**src/rtl/rx_timer_pkg.sv**
```systemverilog
// ============================================================================
// Module      : rx_timer_pkg
// Description : Shared state encoding and default sizing for the receive timer.
// Revision    : 1.0 - initial release
// ============================================================================
`default_nettype none

package rx_timer_pkg;

  typedef enum logic [1:0] {
    IDLE = 2'd0,
    RUN  = 2'd1,
    HALT = 2'd2
  } state_t;

  localparam int DEF_CLKS_PER_BIT  = 8;
  localparam int DEF_BITS_PER_BYTE = 8;
  localparam int DEF_MAX_RUN_BITS  = 7;

  localparam int BIT_CNT_W  = 4;
  localparam int BYTE_CNT_W = 8;

endpackage

`default_nettype wire

```
**src/rtl/rx_flex_counter.sv**
```systemverilog
// ============================================================================
// Module      : rx_flex_counter
// Description : Up-counter with synchronous clear and programmable rollover.
//               o_rollover_flag marks the increment that wraps the count to 0.
// Revision    : 1.0 - initial release
// ============================================================================
`default_nettype none

module rx_flex_counter #(
  parameter int WIDTH = 4
) (
  input  logic             clk,
  input  logic             rst,
  input  logic             i_clear,
  input  logic             i_count_enable,
  input  logic [WIDTH-1:0] i_rollover_val,
  output logic [WIDTH-1:0] o_count_out,
  output logic             o_rollover_flag
);

  logic [WIDTH-1:0] r_count;
  logic             w_at_last;

  assign w_at_last = (r_count == (i_rollover_val - 1'b1));

  // Clear dominates, so a coincident increment can never report a rollover.
  assign o_rollover_flag = i_count_enable && !i_clear && w_at_last;
  assign o_count_out     = r_count;

  always_ff @(posedge clk or posedge rst) begin
    if (rst) begin
      r_count <= '0;
    end else if (i_clear) begin
      r_count <= '0;
    end else if (i_count_enable) begin
      if (w_at_last) begin
        r_count <= '0;
      end else begin
        r_count <= r_count + 1'b1;
      end
    end
  end

endmodule

`default_nettype wire

```
**src/rtl/rx_timer.sv**
```systemverilog
// ============================================================================
// Module      : rx_timer
// Description : Receive bit/byte timing generator: edge-locked mid-bit strobe,
//               bit/byte counting and transition-loss detection.
// Revision    : 1.0 - initial release
// ============================================================================
`default_nettype none

module rx_timer
  import rx_timer_pkg::*;
#(
  parameter int CLKS_PER_BIT  = DEF_CLKS_PER_BIT,
  parameter int BITS_PER_BYTE = DEF_BITS_PER_BYTE,
  parameter int MAX_RUN_BITS  = DEF_MAX_RUN_BITS
) (
  input  logic                  clk,
  input  logic                  rst,
  input  logic                  enable_timer,
  input  logic                  d_edge,
  input  logic                  pause,
  input  logic                  clear_byte,
  output logic                  shift_strobe,
  output logic                  byte_rcvd,
  output logic [BIT_CNT_W-1:0]  bit_cnt,
  output logic [BYTE_CNT_W-1:0] byte_cnt,
  output logic                  err_no_edge
);

  localparam int c_PHASE_W = $clog2(CLKS_PER_BIT);
  localparam int c_RUN_W   = $clog2(MAX_RUN_BITS + 1);

  localparam logic [c_PHASE_W-1:0] c_PHASE_ONE  = c_PHASE_W'(1);
  localparam logic [c_PHASE_W-1:0] c_PHASE_MID  = c_PHASE_W'(CLKS_PER_BIT / 2);
  localparam logic [c_PHASE_W-1:0] c_PHASE_LAST = c_PHASE_W'(CLKS_PER_BIT - 1);

  localparam logic [BIT_CNT_W-1:0] c_BITS_ROLL = BIT_CNT_W'(BITS_PER_BYTE);
  localparam logic [c_RUN_W-1:0]   c_RUN_ROLL  = c_RUN_W'(MAX_RUN_BITS);

  state_t                  r_state;
  state_t                  w_state_nxt;
  logic [c_PHASE_W-1:0]    r_phase;
  logic [c_PHASE_W-1:0]    w_phase_nxt;
  logic [BYTE_CNT_W-1:0]   r_byte_cnt;
  logic                    r_byte_rcvd;
  logic                    r_err;

  logic                    w_in_run;
  logic                    w_start;
  logic                    w_wrap;
  logic                    w_strobe;
  logic                    w_timeout;
  logic                    w_bit_clr;
  logic                    w_bit_roll;
  logic                    w_run_clr;
  logic                    w_run_inc;
  logic [BIT_CNT_W-1:0]    w_bit_cnt;
  logic [c_RUN_W-1:0]      w_run_cnt_unused;

  assign w_in_run = (r_state == RUN);
  assign w_start  = (r_state == IDLE) && enable_timer && d_edge;
  assign w_wrap   = w_in_run && (r_phase == c_PHASE_LAST);

  // Bit counter: counts accepted strobes, realigned by clear_byte.
  assign w_bit_clr = !enable_timer || !w_in_run || clear_byte || w_timeout;

  rx_flex_counter #(
    .WIDTH (BIT_CNT_W)
  ) u_bit_counter (
    .clk             (clk),
    .rst             (rst),
    .i_clear         (w_bit_clr),
    .i_count_enable  (w_strobe),
    .i_rollover_val  (c_BITS_ROLL),
    .o_count_out     (w_bit_cnt),
    .o_rollover_flag (w_bit_roll)
  );

  // Run counter: whole bit periods elapsed since the last transition.
  assign w_run_clr = !enable_timer || !w_in_run || d_edge;
  assign w_run_inc = w_wrap && !d_edge;

  rx_flex_counter #(
    .WIDTH (c_RUN_W)
  ) u_run_counter (
    .clk             (clk),
    .rst             (rst),
    .i_clear         (w_run_clr),
    .i_count_enable  (w_run_inc),
    .i_rollover_val  (c_RUN_ROLL),
    .o_count_out     (w_run_cnt_unused),
    .o_rollover_flag (w_timeout)
  );

  always_comb begin
    w_state_nxt = r_state;
    w_phase_nxt = r_phase;
    w_strobe    = 1'b0;
    case (r_state)
      IDLE: begin
        w_phase_nxt = '0;
        if (w_start) begin
          w_state_nxt = RUN;
          w_phase_nxt = c_PHASE_ONE;
        end
      end
      RUN: begin
        w_strobe = (r_phase == c_PHASE_MID) && !pause;
        if (w_timeout) begin
          w_state_nxt = HALT;
          w_phase_nxt = '0;
        end else if (d_edge) begin
          w_phase_nxt = c_PHASE_ONE;
        end else if (r_phase == c_PHASE_LAST) begin
          w_phase_nxt = '0;
        end else begin
          w_phase_nxt = r_phase + c_PHASE_ONE;
        end
      end
      HALT: begin
        w_phase_nxt = '0;
      end
      default: begin
        w_state_nxt = IDLE;
        w_phase_nxt = '0;
      end
    endcase
    if (!enable_timer) begin
      w_state_nxt = IDLE;
      w_phase_nxt = '0;
    end
  end

  always_ff @(posedge clk or posedge rst) begin
    if (rst) begin
      r_state <= IDLE;
      r_phase <= '0;
    end else begin
      r_state <= w_state_nxt;
      r_phase <= w_phase_nxt;
    end
  end

  // byte_cnt survives HALT so the failing packet can be inspected.
  always_ff @(posedge clk or posedge rst) begin
    if (rst) begin
      r_byte_cnt  <= '0;
      r_byte_rcvd <= 1'b0;
      r_err       <= 1'b0;
    end else begin
      r_byte_rcvd <= w_bit_roll;
      r_err       <= w_timeout;
      if (!enable_timer || (r_state == IDLE)) begin
        r_byte_cnt <= '0;
      end else if (w_bit_roll && (r_byte_cnt != '1)) begin
        r_byte_cnt <= r_byte_cnt + 1'b1;
      end
    end
  end

  assign shift_strobe = w_strobe;
  assign byte_rcvd    = r_byte_rcvd;
  assign bit_cnt      = w_bit_cnt;
  assign byte_cnt     = r_byte_cnt;
  assign err_no_edge  = r_err;

endmodule

`default_nettype wire

```
**config.mk**
```make
export PLATFORM = asap7
export DESIGN_NAME = rx_timer
export DESIGN_NICKNAME = d
export VERILOG_FILES = /design/src/rtl/rx_timer_pkg.sv /design/src/rtl/rx_flex_counter.sv /design/src/rtl/rx_timer.sv
export SDC_FILE = /design/constraint.sdc
export NUM_CORES = 1
export LEC_CHECK = 0
export ABC_AREA = 1
export BUFFER_PORTS_ARGS = -buffer_cell BUFx4_ASAP7_75t_R
export CORE_MARGIN = 1.5
export CORE_UTILIZATION = 63
export CORNER = BC
export DETAILED_ROUTE_END_ITERATION = 10
export PLACE_DENSITY = 0.88
export SETUP_SLACK_MARGIN = 20.0
export SYNTH_ARGS = -nofsm -noshare
export SYNTH_HDL_FRONTEND = slang
export SYNTH_HIERARCHICAL = 1
export SYNTH_MINIMUM_KEEP_SIZE = 0
export SYNTH_SLANG_ARGS = --single-unit
```
**constraint.sdc**
```tcl
# times in ps, capacitances in fF
create_clock -name clk -period 645 [get_ports clk]
set_input_delay 0 -clock clk [delete_from_list [all_inputs] [get_ports clk]]
set_output_delay 0 -clock clk [all_outputs]
set_load 3 [all_outputs]
```
* After elaboration in Yosys (flattened, before gate mapping)
Cells that the tools add are included.
Storage, ports and cells: register bits after elaboration 22, input port bits 6, output and inout port bits 15, word-level logic and storage cells 66
Cells by class: add/sub/neg operators 4, equality and inequality tests 10, mux-type cells 19, reduce and logical (&&, ||, !) cells 26
Operator list (count):
- two-way mux 3 bit | 7
- two-way mux 8 bit | 2
- two-way mux 4 bit | 3
- logical AND 1 bit | 10
- equality test 3 bit, second input constant | 3
- adder 8 x 1 -> 8 bit, second input constant | 1
- != test 8 bit, second input constant | 1
- adder 3 x 1 -> 3 bit, second input constant | 2
- zero test 1 bit | 6
- two-way mux 2 bit | 3
- one-hot mux 2 bit (3 select lines) | 1
- one-hot mux 3 bit (2 select lines) | 1
- nonzero test 2 bit | 3
- logical OR 1 bit | 5
- adder 4 x 1 -> 4 bit, second input constant | 1
- equality test 4 x 3 -> 1 bit, second input constant | 1
- != test 3 x 2 -> 1 bit, second input constant | 1
- != test 3 bit, second input constant | 1
- AND reduction 3 bit | 1
- equality test 2 x 1 -> 1 bit, second input constant | 1
- equality test 2 bit, second input constant | 1
- zero test 2 bit | 1
- two-way mux 1 bit | 2
- != test 2 bit, second input constant | 1

* Depth between registers and ports, before layout
Gate-level depths: netlist (run 1).
word-level depth 14, depth in mapped cells 15, gate-level depth less buffers 15

* Modules after synthesis
Netlist (run 1), hierarchy kept.
Modules (own cells, without submodules):
- rx_timer | instances 1, cells each 98, area each 13.064 µm², sequential area each 5.686 µm²
- rx_flex_counter at u_bit_counter | instances 1, cells each 54, area each 6.619 µm², sequential area each 1.516 µm²
- rx_flex_counter at u_run_counter | instances 1, cells each 33, area each 4.170 µm², sequential area each 1.137 µm²

* Least setup slack after synthesis (run 1)
OpenSTA, ideal clock, no wires.
path kind reg-to-reg, from register r_state[0], to register r_byte_cnt[6], in the netlist byte_cnt[6], setup time 6.5 ps, arrival 269.5 ps, required time 638.5 ps, slack 369.0 ps, stages on the path, launching flop included 16, buffers on the path 0, period minus slack after synthesis 276.0 ps, cells stage by stage DFFASRHQNx1 > INVx1 > AND3x1 > NAND2x1 > INVx1 > AND4x2 > INVx1 > NAND2x1 > OR2x2 > INVx1 > AND2x2 > AND2x4 > OAI21x1 > INVx5 > NAND2x2 > OAI21x1
On the way: cells in the longest elaborated chain, start to end 13, elaborated cells on any way between the ends 20, those cells by class eq/ne: 1; mux: 2; reduce/logical: 17
Ends and longest elaborated chain:
- start: declaration | line rx_timer.sv:39 | state_t r_state;
- start signal: assignment | line rx_timer.sv:138 | r_state <= w_state_nxt;
- equality test 2 x 1 -> 1 bit | line rx_timer.sv:59 | assign w_in_run = (r_state == RUN);
- zero test 1 bit | line rx_timer.sv:79 | assign w_run_clr = !enable_timer || !w_in_run || d_edge;
- logical OR 1 bit (2 in a row) | line rx_timer.sv:79
- named net w_run_clr | line rx_timer.sv:54 | logic w_run_clr;
- zero test 1 bit | line rx_flex_counter.sv:27 | assign o_rollover_flag = i_count_enable && !i_clear && w_at_last;
- logical AND 1 bit (2 in a row) | line rx_flex_counter.sv:27
- named net w_timeout | line rx_timer.sv:51 | logic w_timeout;
- logical OR 1 bit | line rx_timer.sv:64 | assign w_bit_clr = !enable_timer || !w_in_run || clear_byte || w_timeout;
- named net w_bit_clr | line rx_timer.sv:52 | logic w_bit_clr;
- zero test 1 bit | line rx_flex_counter.sv:27
- logical AND 1 bit (2 in a row) | line rx_flex_counter.sv:27
- named net w_bit_roll | line rx_timer.sv:53 | logic w_bit_roll;
- logical AND 1 bit | line rx_timer.sv:154 | end else if (w_bit_roll && (r_byte_cnt != '1)) begin
- nonzero test 2 bit (no source line)
- end signal: assignment | line rx_timer.sv:155 | r_byte_cnt <= r_byte_cnt + 1'b1;
- end: declaration | line rx_timer.sv:43 | logic [BYTE_CNT_W-1:0] r_byte_cnt;
The timed path passes the listed nets, and every way through them passes these cells. A chain may end at the register's enable or synchronous reset.

* Worst setup path in the final report (run 1)
from register r_state[0], to register r_byte_cnt[5], in the netlist byte_cnt[5]
The elaborated chain is that of the path after synthesis.

==> flow_summary.toml, run 1 <==
[die]
io_pins = 21
die-area_um2 = 83.7
core_area_um2 = 36.2
rows = 22
die_h_um = 9.15
initial_core_util = 0.657
die_w_um = 9.15

[critical_path]
critPathMaxStageDelay_ps = 53
startpoint_type = "register"
r2r_slack_ps = 353
path_cells = "INVx1 > AND3x1 > NAND2x1 > INVx1 > AND4x2 > INVx1 > NAND2x1 > OR2x2 > INVx1 > AND2x2 > AND2x4 > OAI21x1 > INVx5 > NAND2x2 > OAI21x1"
cp_max_fo = 8
worstPathRequired_ps = 671
path_class = "reg2reg"
crit_top_cell = "INVx1"
crit_arrival_ps = 317
endpoint_kind = "register"
cp_slowest_cell = "DFFASRHQNx1"

[clock_tree]
cts_setup_buffers = 0
cts_max_level = 1
clkLatencyLatePin_ps = 36
cts_tree = "done"
cts.sinks = 22
numCtsBuffers = 3
clk_path_buf_depth = 2
cts.clk_slew.worst_paths_ps = 30
cts-root-buf = "BUFx2"

[pwr]
finalPower_mw = 0.0809
ir_drop_mv = 1.02
leakagePower_nw = 15.0
power-per-cell-area_nw_per_um2 = 2770

[sta]
clock.fmax_mhz = 3430
maxSlewHeadroom = 0.709
fin_setup_tns_ps = 0
skew_ps = 3.05
fin_crit_sh = 0.452
tightest_slew_ps = 93.0
drv_slew = 0
rsz0062_at_grt = "false"
min_period_ps = 292
finalHoldViolCount = 0
finalSetupViolCount = 0

[global_routing]
grt_pass1_wl_um = 640
grt_usage = 0.0560
grt_pass1_vias = 1548
overflow = 0
grt_max_degree = 16

[layout]
syn_to_final_growth_pct = 22.8
layout_common_cells = "INVx1 (36), TIEHIx1 (31), NAND2x1 (23)"
drive_gt1_frac = 0.266
diodes = 0
nets = 255
instances_no_fill = 292
fill_cells = 175
final_common_cell = "INVx1"

[synth]
ys_warn_count = 34
postSynthCellCount = 184
netlist_area_um2 = 23.8
avgSynthCellArea_um2 = 0.129

[detailed_routing]
antenna_left = 0
wl_um = 353
wl_per_cell_um = 1.21
drt_iter0_markers = 15
vias = 1576
dr.pass1.iters = 2
viasPerCell = 5.40
drc = 0

[placed_design]
dp.cells = 281
finalWeightedCongestion = 0.502
io_buffers = 20
dp_hpwl_um = 298

[outcome]
outcome = "finished clean"

[min_path]
min_path_type = "in2reg"

[job]
maxCapViolCount = 0
## per-stage QoR
step           area, um^2  utilization  hold WS (ps)  worst slack [ps]
2_1_floorplan        25.3            -         -9.28               369
3_3_place_gp         28.4        0.784          14.6               361
3_5_place_dp         28.4        0.784          14.7               356
4_1_cts              29.2        0.807          3.29               354
5_1_grt              29.2        0.807          3.19               342
6_report             29.2        0.807          3.43               353
## final timing paths
check                                               endpoint  cells after the start        start
worst min register to register                   byte_cnt[7]                      1  byte_cnt[7]
max in group asynchronous                        byte_cnt[0]                      5          rst
worst max-delay path                             byte_cnt[5]                     15   r_state[0]
worst min-delay path                              r_phase[2]                      4       d_edge
min in group asynchronous       u_bit_counter/o_count_out[0]                      5          rst
worst max register to register                   byte_cnt[5]                     15   r_state[0]
## metal layers
metal | GRT usage | vias to the layer above | part of all wire | wire, um
M1 | - | 642 | - | -
M6 | 0 | 0 | 0 | 0
M5 | 0.0202 | 0 | 0.031 | 11
M2 | 0.121 | 829 | 0.36 | 128
M4 | 0.0143 | 14 | 0.088 | 31
M7 | 0 | - | 0 | 0
M3 | 0.115 | 91 | 0.52 | 182
## registers in the layout, summed over array words and instances, names as in the netlist
register,count
byte_cnt,8
byte_rcvd,1
err_no_edge,1
r_phase,3
r_state,2
u_bit_counter/o_count_out,4
u_run_counter/o_count_out,3
## where the power goes
group	internal, mW	switching (mW)	total, mW	leakage, nW
registers	0.0311	0.00171	0.0329	2.21
logic	0.00914	0.0148	0.0240	12.6
clock network	0.00727	0.0167	0.0240	0.179
## final cells by class
class                           instances  area [um^2]  area share
Multi-Input combinational cell        117         13.3       0.454
Sequential cell                        22         8.34       0.285
Timing Repair Buffer                   27         2.55      0.0873
Inverter                               39         1.79      0.0613
Tie cell                               39         1.71      0.0584
Tap cell                               44         1.28      0.0439
Clock buffer                            3        0.219     0.00748
Clock inverter                          1       0.0729     0.00249
## repair_timing
item                                   in CTS  in global routing
hold buffers                                7                  0
endpoints found under the hold margin      27                  0
resized for setup                           0                  0
## worst max-delay path, delay by kind of cell, from the launching register on
| family | cells | cell delay, ps |
|---|---|---|
| AO/OA/AOI/OAI | 2 | 42 |
| buffers and inverters | 5 | 54 |
| flip-flops | 1 | 53 |
| AND/OR/NAND/NOR | 8 | 129 |
Power figures use the tool's default switching activity.
==> run 2: changes to the inputs <==
ABC_AREA = 0   (was 1)
CORE_UTILIZATION = 58   (was 63)
PLACE_DENSITY = 0.83   (was 0.88)
clock period = 290 ps   (was 645 ps; I/O delays follow)
==> flow_summary.toml, run 2 <==
[layout]
seqCellArea_um2 = 8.34
multi_input_area_um2 = 11.1
final_common_cell = "TIEHIx1"
layout_common_cells = "TIEHIx1 (31), INVx1 (26), DFFASRHQNx1 (22)"
nets = 258
fill_cells = 178
stdcell_area_um2 = 28.9
syn_to_final_growth_pct = 34.7
drive_gt1_frac = 0.386
diodes = 0
largest_reg_flops = 8

[sta]
drv_slew = 0
finalHoldViolCount = 0
fin_crit_sh = 0.992
clock.fmax_mhz = 3480
min_period_ps = 288
fin_setup_tns_ps = 0
rsz0062_at_grt = "true"
tightest_slew_ps = 94.7
finalSetupViolCount = 0
maxSlewHeadroom = 0.704
skew_ps = 3.22

[critical_path]
worstPathRequired_ps = 314
crit_family = "simple AND/OR/NAND/NOR gates"
reg2reg_depth = 16
r2r_slack_ps = 2
cp_slowest_cell = "DFFASRHQNx1"
worstReg2RegEnd = "byte_cnt[6]"
r2r-start = "r_state[0]"
path_cells = "BUFx3 > INVx3 > NAND2x2 > OR5x1 > INVx1 > NAND2x1 > NOR2x1 > OR3x1 > INVx1 > AND2x2 > NAND2x1 > NOR2x1 > INVx2 > OR4x1 > NAND2x1 > AND3x2"
timing.critical_path.buf_inv = 5
startpoint_type = "register"
worstSetupPathDepth = 16
crit_top_cell = "NAND2x1"
crit_arrival_ps = 312
path_class = "reg2reg"
cp_max_fo = 4
endpoint_kind = "register"
critPathMaxStageDelay_ps = 48

[synth]
synth_ff_type = "DFFASRHQNx1"
ys_ff_latch = 22
ys_seq_area_frac = 0.389
synth_common_cells = "INVx1 (29), DFFASRHQNx1 (22), NOR2x1 (14)"
async_flop_share = 1.00
ys_warn_count = 34
synth_cell_types = 31
synth_top_area_frac = 0.389
postSynthCellCount = 165
avgSynthCellArea_um2 = 0.130
yosysMostFrequentCell = "INVx1"
synth_top_area_cell = "DFFASRHQNx1"
netlist_top_cells_area = "DFFASRHQNx1 (39%), INVx1 (5.9%), NOR2x1 (5.7%)"
netlist_area_um2 = 21.4

[detailed_routing]
antenna_left = 0
wl_per_cell_um = 1.43
wl_um = 421
drt_iter0_markers = 28
vias = 1696
viasPerCell = 5.75
drc = 0
dr.pass1.iters = 4

[pwr]
power-per-cell-area_nw_per_um2 = 5480
leakagePower_nw = 16.5
finalPower_mw = 0.158
ir_drop_mv = 2.25

[placed_design]
io_buffers = 20
dp_hpwl_um = 309
place_area_um2 = 26.7
finalWeightedCongestion = 0.500

[clock_tree]
cts_tree = "done"
numCtsBuffers = 3
cts.sinks = 22
cts_max_level = 1
cts.clk_slew.worst_paths_ps = 31
cts-root-buf = "BUFx2"
clk_path_buf_depth = 2
clkLatencyLatePin_ps = 36

[min_path]
hold_start = "d_edge"
hold_path_depth = 4
min_path_type = "in2reg"
hold_end = "r_phase[2]"

[die]
core_area_um2 = 35.9
initial_core_util = 0.597
die_w_um = 9.08
die_h_um = 9.08
rows = 22
io_pins = 21
die-area_um2 = 82.4

[global_routing]
grt_usage = 0.0652
overflow = 0
grt_max_degree = 16
grt_pass1_vias = 1596
grt_pass1_wl_um = 687

[job]
maxCapViolCount = 0

[outcome]
outcome = "finished clean"
run 2: what timing repair did:
action                                  CTS  global route
gates resized for setup                   4             2
pin swaps                                 9             8
endpoints found under the setup margin    7             7
setup buffers                             7             5
hold buffers                              9             0
hold endpoints to repair                 32             0
cloned                                    0             0
run 2: tightest hold or removal path, cell delays in order:
cell    delay (ps)
BUFx2           10
BUFx4           18
OR3x1           16
NOR2x1          10
run 2: power by group:
group | switching (mW) | total, mW | internal [mW] | leakage (nW)
clock | 0.0386 | 0.0549 | 0.0162 | 0.179
sequential | 0.000652 | 0.0646 | 0.0639 | 2.20
combinational | 0.0203 | 0.0388 | 0.0185 | 14.1
run 2: per-layer routing:
metal / up-vias / wire length, um / GRT usage
M1: 665 / - / -
M2: 919 / 147 / 0.136
M3: 98 / 230 / 0.144
M4: 14 / 34 / 0.0175
M5: 0 / 8 / 0.0171
M6: 0 / 0 / 0
M7: - / 0 / 0
run 2: layout make-up:
class | count | share of cell area
clock inverter | 1 | 0.00252
inverter | 31 | 0.0505
tap | 44 | 0.0444
sequential | 22 | 0.289
clock buffer | 3 | 0.00757
tie | 40 | 0.0606
multi-input combinational | 103 | 0.384
timing repair buffer | 51 | 0.162
run 2: how the worst max path moves through the flow:
stage | startpoint | endpoint | slack (ps)
finish | r_state[0] | byte_cnt[6] | 2
global route | r_state[1] | byte_cnt[6] | -5
CTS | r_state[0] | byte_cnt[6] | 7
floorplan | r_state[0] | byte_cnt[6] | -14
detailed placement | r_state[1] | byte_cnt[6] | -3
global placement | r_state[1] | byte_cnt[6] | 6
run 2: through the flow:
stage | utilization | hold WS, ps | worst slack, ps | std cells
CTS | 0.790 | 0.631 | 7.41 | 290
global placement | 0.744 | 12.7 | 6.03 | 270
finish | 0.804 | 2.79 | 2.33 | 295
global route | 0.804 | 2.42 | -4.54 | 295
detailed placement | 0.744 | 13.5 | -3.26 | 270
floorplan | - | -9.28 | -13.8 | 201
run 2: kinds of logic after synthesis:
logic type	share of synthesized area
buffers and inverters	0.0897
AOI/OAI and AO/OA	0.175
DFF	0.389
and+or+nand+nor	0.247
other	0.00816
xor gates and xnor gates	0.0911
==> run 3: changes to the inputs <==
CORE_MARGIN = 2   (was 1.5)
==> flow_summary.toml, run 3 (synthesis results as in run 2) <==
[outcome]
outcome = "finished clean"

[critical_path]
critPathCapture = "byte_cnt[6]"
critPathLaunch = "r_state[1]"
startpoint_type = "register"
cp_max_fo = 5
path_class = "reg2reg"
r2r_slack_ps = 6
worstReg2RegEnd = "byte_cnt[6]"
crit_arrival_ps = 310
endpoint_kind = "register"
reg2reg_depth = 15
r2r-start = "r_state[1]"
worstPathRequired_ps = 316

[detailed_routing]
wl_um = 414
drt_iter0_markers = 18
drc = 0
antenna_left = 0
viasPerCell = 5.70
dr.pass1.iters = 3
wl_per_cell_um = 1.42
vias = 1664

[sta]
maxSlewHeadroom = 0.711
rsz0062_at_grt = "true"
fin_setup_tns_ps = 0
finalSetupViolCount = 0
finalHoldViolCount = 0
clock.fmax_mhz = 3520
skew_ps = 3.10
drv_slew = 0
tightest_slew_ps = 92.5
min_period_ps = 284
fin_crit_sh = 0.980

[layout]
largest_reg_flops = 8
diodes = 0
final_core_util = 0.846
layout_common_cells = "TIEHIx1 (31), INVx1 (27), DFFASRHQNx1 (22)"
nets = 257
final_common_cell = "TIEHIx1"
drive_gt1_frac = 0.380
syn_to_final_growth_pct = 34.1

[global_routing]
overflow = 0
m2_usage = 0.108
grt_pass1_wl_um = 702
top_usage_layer = "M3"
grt_max_degree = 16
grt_util_m4 = 0.0161
grt_pass1_vias = 1613
grtUsagem3 = 0.112
grt_usage = 0.0518

[min_path]
min_path_type = "in2reg"

[clock_tree]
cts.sinks = 22
numCtsBuffers = 3
cts_max_level = 1
clkLatencyLatePin_ps = 36
cts.clk_slew.worst_paths_ps = 30
clk_path_buf_depth = 2
cts_tree = "done"
cts-root-buf = "BUFx2"

[pwr]
seq_power_share = 0.420
power-per-cell-area_nw_per_um2 = 5350
p_clk_frac = 0.352
ir_drop_mv = 2.35
swShare = 0.375
finalPower_mw = 0.154
internal_power_mw = 0.0963
leakagePower_nw = 16.5
p_comb_frac = 0.229
p_sw_mw = 0.0577

[die]
die_h_um = 10.1
die_w_um = 10.1
rows = 21
io_pins = 21
die-area_um2 = 102
initial_core_util = 0.631
core_area_um2 = 34.0

[placed_design]
io_buffers = 20
finalWeightedCongestion = 0.539
dp_hpwl_um = 306

[job]
maxCapViolCount = 0
run 3: cell types whose count changed in the layout (fill, tap and decap cells not counted), sizes merged:
cell,before,now
BUF,54,53
run 3: critical path, cell delays in order, from the launching register on:
cell,delay [ps]
DFFASRHQNx1,51
INVx1,14
OR3x1,16
OR2x2,18
INVx2,7
NAND2x1,10
NOR2x1,10
OR3x1,24
INVx1,9
AND2x2,17
NAND2x1,7
NOR2x1,12
INVx2,10
OR4x1,36
NAND2x1,11
AND3x2,21
run 3: per-stage QoR:
stage / instances / hold WS, ps / area [um^2] / setup WS, ps
after global placement: 266 / 13.2 / 26.5 / 2.56
after CTS: 288 / 0.412 / 28.3 / 8.89
after detailed placement: 266 / 13.8 / 26.5 / -6.04
after global routing: 292 / 0.559 / 28.8 / -4.91
final: 292 / 0.897 / 28.8 / 5.83
after floorplan: 201 / -9.28 / 23.1 / -13.8
run 3: cell type report:
| cell class | count | area, um^2 |
|---|---|---|
| sequential | 22 | 8.34 |
| fill | 162 | 5.22 |
| timing repair buffer | 50 | 4.65 |
| inverter | 31 | 1.43 |
| clock buffer | 3 | 0.219 |
| multi-input combinational | 103 | 11.1 |
| clock inverter | 1 | 0.0729 |
| tie | 40 | 1.75 |
| tap | 42 | 1.22 |
run 3: routing by layer:
metal | routed length, um | vias up
M7 | 0 | -
M6 | 0 | 0
M5 | 11 | 0
M4 | 41 | 10
M3 | 217 | 93
M2 | 144 | 898
M1 | - | 663
run 3: repair_timing:
item                                    4_1_cts  5_1_grt
endpoints found under the hold margin        32        0
hold buffers                                  9        0
pin swaps                                     8        8
endpoints found under the setup margin        7        8
setup buffers                                 9        4
resized for setup                             2        3
run 3: power groups by stage:
stage | Clock (mW) | Combinational [mW] | Sequential [mW]
after global routing | 0.0578 | 0.0370 | 0.0647
after global placement | 0 | 0.0288 | 0.0671
after floorplan | 0 | 0.0227 | 0.0675
after detailed placement | 0 | 0.0291 | 0.0672
after CTS | 0.0547 | 0.0342 | 0.0646
final | 0.0542 | 0.0352 | 0.0647
run 3: worst min path at each step:
| stage | from | end | slack, ps | cells after the start |
|---|---|---|---|---|
| 6_report | d_edge | r_phase[1] | 0.9 | 4 |
| 5_1_grt | d_edge | r_phase[2] | 0.6 | 4 |
| 4_1_cts | d_edge | r_phase[1] | 0.4 | 4 |
| 3_5_place_dp | rst | u_run_counter/o_count_out[1] | 14 | 2 |
| 3_3_place_gp | rst | u_run_counter/o_count_out[2] | 13 | 2 |
| 2_1_floorplan | rst | u_run_counter/o_count_out[0] | -9 | 1 |
